## src/rtl/universal_shift_reg_pkg.sv

```systemverilog
// ---------------------------------------------------------------------------
// universal_shift_reg_pkg
//   Shared definitions for the universal shift register and its bit cells.
//   - mode_e        : two-bit mode select encoding (hold / shift right /
//                     shift left / parallel load)
//   - USR_DEFAULT_WIDTH : default register width
// ---------------------------------------------------------------------------
package universal_shift_reg_pkg;

  localparam int USR_DEFAULT_WIDTH = 8;

  // Mode select encodings; the top-level port s carries one of these values.
  typedef enum logic [1:0] {
    MODE_HOLD = 2'b00,
    MODE_SHR  = 2'b01,
    MODE_SHL  = 2'b10,
    MODE_LOAD = 2'b11
  } mode_e;

endpackage

```

## src/rtl/universal_shift_reg_bit_cell.sv

```systemverilog
// ---------------------------------------------------------------------------
// usr_bit_cell
//   One bit of the universal shift register: a 4:1 mux picking the next
//   value, feeding a D flip-flop with asynchronous active-low clear.
//
//   Ports
//     clk       in  : clock, rising edge
//     reset     in  : asynchronous active-low clear
//     sel       in  : mode select (mode_e encoding)
//     fromright in  : value of the more-significant neighbour (shift right)
//     fromleft  in  : value of the less-significant neighbour (shift left)
//     loadbit   in  : parallel load data for this bit
//     q         out : stored bit
// ---------------------------------------------------------------------------
module usr_bit_cell
  import universal_shift_reg_pkg::*;
(
  input  logic       clk,
  input  logic       reset,
  input  logic [1:0] sel,
  input  logic       fromright,
  input  logic       fromleft,
  input  logic       loadbit,
  output logic       q
);

  logic d;

  // Next-value mux. An unknown select falls to the default arm and holds,
  // so an X/Z on the mode bits never corrupts the stored value.
  always_comb begin
    d = q;
    case (sel)
      MODE_HOLD: d = q;
      MODE_SHR:  d = fromright;
      MODE_SHL:  d = fromleft;
      MODE_LOAD: d = loadbit;
      default:   d = q;
    endcase
  end

  // Storage flop; the clear is asynchronous so the register empties
  // immediately and stays empty while reset is held low.
  always_ff @(posedge clk or negedge reset) begin
    if (!reset) begin
      q <= 1'b0;
    end else begin
      q <= d;
    end
  end

endmodule

```

## src/rtl/universal_shift_reg.sv

```systemverilog
// ---------------------------------------------------------------------------
// universal_shift_reg
//   WIDTH-bit universal shift register: hold, shift right, shift left or
//   parallel load, selected every cycle by s. One-cycle latency, OUT comes
//   straight from the bit-cell flops.
//
//   Ports
//     clk        in  : clock, rising edge
//     reset      in  : asynchronous active-low reset, clears OUT to zero
//     I          in  : parallel load data [WIDTH-1:0]
//     s          in  : mode select (00 hold, 01 shr, 10 shl, 11 load)
//     leftshift  in  : serial bit entering bit 0 on a left shift
//     rightshift in  : serial bit entering bit WIDTH-1 on a right shift
//     OUT        out : register contents [WIDTH-1:0]
// ---------------------------------------------------------------------------
module universal_shift_reg
  import universal_shift_reg_pkg::*;
#(
  parameter int WIDTH = USR_DEFAULT_WIDTH
) (
  input  logic             clk,
  input  logic             reset,
  input  logic [WIDTH-1:0] I,
  input  logic [1:0]       s,
  input  logic             leftshift,
  input  logic             rightshift,
  output logic [WIDTH-1:0] OUT
);

  logic [WIDTH-1:0] qbits;

  // One cell per bit. A right shift pulls each bit from its upper
  // neighbour and a left shift from its lower neighbour; the edge cells
  // take the serial inputs instead, and the bit leaving the far end is
  // simply dropped.
  for (genvar k = 0; k < WIDTH; k++) begin : g_cell
    logic rightsrc;
    logic leftsrc;

    if (k == WIDTH - 1) begin : g_msb
      assign rightsrc = rightshift;
    end else begin : g_mid_r
      assign rightsrc = qbits[k+1];
    end

    if (k == 0) begin : g_lsb
      assign leftsrc = leftshift;
    end else begin : g_mid_l
      assign leftsrc = qbits[k-1];
    end

    usr_bit_cell u_cell (
      .clk       (clk),
      .reset     (reset),
      .sel       (s),
      .fromright (rightsrc),
      .fromleft  (leftsrc),
      .loadbit   (I[k]),
      .q         (qbits[k])
    );
  end

  assign OUT = qbits;

endmodule

```

## config.mk

```make
export PLATFORM = ihp-sg13g2
export DESIGN_NAME = universal_shift_reg
export DESIGN_NICKNAME = d
export VERILOG_FILES = /design/src/rtl/universal_shift_reg_pkg.sv /design/src/rtl/universal_shift_reg_bit_cell.sv /design/src/rtl/universal_shift_reg.sv
export SDC_FILE = /design/constraint.sdc
export NUM_CORES = 1
export LEC_CHECK = 0
export BUFFER_PORTS_ARGS = -buffer_cell sg13g2_buf_2
export CORE_AREA = 20 20 83 86
export CTS_BUF_LIST = sg13g2_buf_16
export DETAILED_ROUTE_END_ITERATION = 8
export DIE_AREA = 0 0 103 106
export GPL_TIMING_DRIVEN = 0
export PLACE_DENSITY_LB_ADDON = 0.15
export SLEW_MARGIN = 40
export SYNTH_ARGS = -nofsm -noshare
export SYNTH_HDL_FRONTEND = slang
export SYNTH_HIERARCHICAL = 1
export SYNTH_SLANG_ARGS = --single-unit
```

## constraint.sdc

```tcl
create_clock -name clk -period 1.1 [get_ports clk]
set_input_delay 0.22 -clock clk [delete_from_list [all_inputs] [get_ports clk]]
set_output_delay 0.22 -clock clk [all_outputs]
set_load 0.02 [all_outputs]
```

After elaboration in Yosys (flattened, before gate mapping)
Cells that the tools add are included.
{"block": "classes", "eq_ne": 3, "reduce_logical": 1, "n_mux": 8}
{"cell": "$pmux 1 s3", "n": 8}
{"cell": "$eq 2x2->1 const B", "n": 2}
{"cell": "$eq 2x1->1 const B", "n": 1}
{"cell": "$logic_not 2->1", "n": 1}
{"block": "totals", "output_inout_bits": 8, "in_bits": 14, "regBits": 8, "wordCells": 20}

Longest topological paths before layout
{"block": "logic_depth", "word_depth": 2, "ltp_mapped": 1, "mapped_depth_nobuf": 1}

Modules after synthesis
Netlist, hierarchy kept.
{"mod": "usr_bit_cell", "area_per_inst_um2": 87.1, "seq_area_each_um2": 49.0, "n_inst": 8, "cells_per_inst": 2}
{"mod": "universal_shift_reg", "area_per_inst_um2": 58.1, "seq_area_each_um2": 0.0, "n_inst": 1, "cells_per_inst": 8}

Least setup slack after synthesis
OpenSTA, ideal clock, no wires.
{"block": "synth_timing", "path_type": "input-to-reg", "start": "in s[1]", "end": "reg g_cell[0].u_cell.q", "arrival_ps": 407, "path_stages": 1, "setup_ps": 123, "path_slack_ps": 570, "required_ps": 977, "cell_sequence": "mux4_1"}
{"block": "synth_between", "elab_chain_len": 2}
{"item": "start, declared", "line_no": "universal_shift_reg.sv:24", "source": "input logic [1:0] s,"}
{"item": "$eq 2x1->1 / $eq 2x2->1 (equally long branches)", "line_no": "universal_shift_reg_bit_cell.sv:33", "source": "case (sel)"}
{"item": "$pmux 1 s3", "line_no": "universal_shift_reg_bit_cell.sv:33"}
{"item": "end signal, assigned", "line_no": "universal_shift_reg_bit_cell.sv:46", "source": "q <= 1'b0;"}
{"item": "end signal, assigned", "line_no": "universal_shift_reg_bit_cell.sv:48", "source": "q <= d;"}
{"item": "end, declared", "line_no": "universal_shift_reg_bit_cell.sv:24", "source": "output logic q"}
Parallel ways exist; a longest one is shown, timed or not.
A chain may end at the register's enable or synchronous reset.

Worst setup path after layout
{"block": "layout_timing", "start": "reg g_cell[5].u_cell.q", "end": "out OUT[5]"}
{"item": "start, declared", "line_no": "universal_shift_reg_bit_cell.sv:24"}
{"item": "start signal, assigned", "line_no": "universal_shift_reg_bit_cell.sv:46"}
{"item": "start signal, assigned", "line_no": "universal_shift_reg_bit_cell.sv:48"}
{"item": "end, declared", "line_no": "universal_shift_reg.sv:27", "source": "output logic [WIDTH-1:0] OUT"}
No word-level cell between the ends.

==> results.tsv <==
metric	value	unit
run status	finished clean	
register bit total from synthesis	8	
Ys Warns	11	
Slew headroom	92.06	%
min-delay src	leftshift	
Die W	103	µm
Max clock buf depth	2	
Nets	64	
max-fanout violation count	0	
worst reg2reg endpoint	g_cell[4].u_cell/q	
Reg area	391.9	µm²
Worst-Margin Slew	0.1991	ns
clock slew at reported path FFs	0.02	ns
Post-CTS Hold Buffers	0	
RSZ-0062 raised after global routing	no	
fillers	259	
worst hold stages	2	
top cell type's share of synthesized area	51.92	%
Fmax	1380	MHz
Worst Path Max Fanout	4	
synth top area cells	dfrbpq_1 (52%), mux4_1 (40%), buf_1 (7.7%)	
fin crit period	0.7244	ns
Tapcells	0	
Seq/Total Area, Yosys	51.92	%
Clock Skews	0.0001899	ns
Clock Sinks	8	
post-CTS setup buffers	0	
wire length per cell	34.75	µm
post-synthesis average cell area	31.45	µm²
Starting Density	20.00	%
via count	267	
biggest regs	g_cell.u_cell/q x8	
remaining antenna violation count	0	
ANT cells	0	
hpwl dp	1374	µm
worst hold endpoint	g_cell[0].u_cell/q	
final-report setup violation count	0	
post_cts resized	0	
Crit path required time	0.88	ns
synthesized area	754.8	µm²
type of the worst setup path	reg -> out	
FP Rows	16	
Final Hold Viols	0	
reg2reg path depth	1	
reg2reg start	g_cell[5].u_cell/q	
Sum Neg Setup Slack	0	ns
Critical Path Sink Type	primary output	
Max VDD drop	1921	µV
Distinct cells, synth	3	
root buf cell	buf_16	
Min-Delay Path Class	in -> reg	
Max Slew Vio Count	0	
drt initial violations	1	
vias in the first global route	350	
gr ovfl total	0	
Num CTS Buffers	3	
first-pass GRT wire length	2476	µm
gr usage total	2.273	%
Skew-Pair Late Insertion Delay	0.12	ns
area grow syn2layout	43.27	%
CTS tree	done	
initial antenna violation count	0	
Power per Cell Area	1107	nW/µm²
htree depth	1	
Top reg by flops	g_cell.u_cell/q	
Max-Cap Viols	0	
num ports	22	
Final Cycle Share	65.86	%
die area	10920	µm²
Multi-input gate area	304.8	µm²
max FFs per register	8	
ratio of cells with drive above 1 in the final layout	50.00	%
core area	3774	µm²
Post-Syn Instances	24	
critical path launch point type	flop	
reg2reg setup slack	0.59	ns
DRC Markers	0	
routed wire length	1668	µm
Via density	5.563	
worst hold margin	0.3528	ns
GP Congestion	0.5261	
most frequent cells after synthesis	buf_1 (8), dfrbpq_1 (8), mux4_1 (8)	
Synth area leader	dfrbpq_1	
CP arrival	0.50	ns
largest net degree at the start of global routing	9	
Synth Net Count	38	
Die Ht	106	µm
Buffers on Ports	21	
drt pass-1 iters	2	
P_leak	0.1753	µW
Synth Flop Type	dfrbpq_1	
[per-stage QoR]
step	total power, µW	std cells	setup WS, ns	instance area, µm²	util [%]
floorplan	612.4	24	0.5704	754.8	-
global placement	707.1	45	0.2969	945.3	25.05
finish	1198	48	0.3756	1081	28.65
detailed placement	708.4	45	0.2910	945.3	25.05
CTS	1210	48	0.3600	1081	28.65
global route	1241	48	0.3311	1081	28.65
[routing by layer]
metal   vias up  GRT usage, %  routed length (µm)
Metal5        -             0                   0
Metal4        0             0                   0
Metal3        0         4.279                 906
Metal2      114         4.874                 762
Metal1      153             -                   -
[area by class of cell]
type,count,share of cell area [%]
buffer,8,5.369
clock buffer,3,12.58
multi-input combinational,8,28.19
sequential,8,36.24
timing repair buffer,21,17.62
[power by group]
part | internal [µW] | switching [µW] | total, µW
combinational | 113 | 79.4 | 192
sequential | 469 | 36.7 | 505
clock | 396 | 104 | 500
total | 978 | 220 | 1200
[logic make-up (layout without fill, tap and decap cells)]
group / count (synthesis) / in the layout / synth area share [%]
buffers and inverters: 8 / 32 / 7.692
flip-flops: 8 / 8 / 51.92
multiplexers: 8 / 8 / 40.38
[cell usage in the layout, fill, tap and decap left out, drive strengths merged]
master	n
dfrbpq	8
mux4	8
buf	32
[critical path: stages (launching register included)]
cell and delay, ns:
dfrbpq_1 0.21, buf_1 0.08, buf_2 0.09
[worst max-delay path by stage]
stage,startpoint,endpoint,slack (ns),depth (start not counted)
3_3_place_gp,s[1],g_cell[7].u_cell/q,0.30,2
5_1_grt,g_cell[5].u_cell/q,OUT[5],0.33,2
2_1_floorplan,s[1],g_cell[0].u_cell/q,0.57,1
6_report,g_cell[5].u_cell/q,OUT[5],0.38,2
4_1_cts,g_cell[5].u_cell/q,OUT[5],0.36,2
3_5_place_dp,s[1],g_cell[0].u_cell/q,0.29,2
Note: power is estimated with default switching activity, not from simulation.
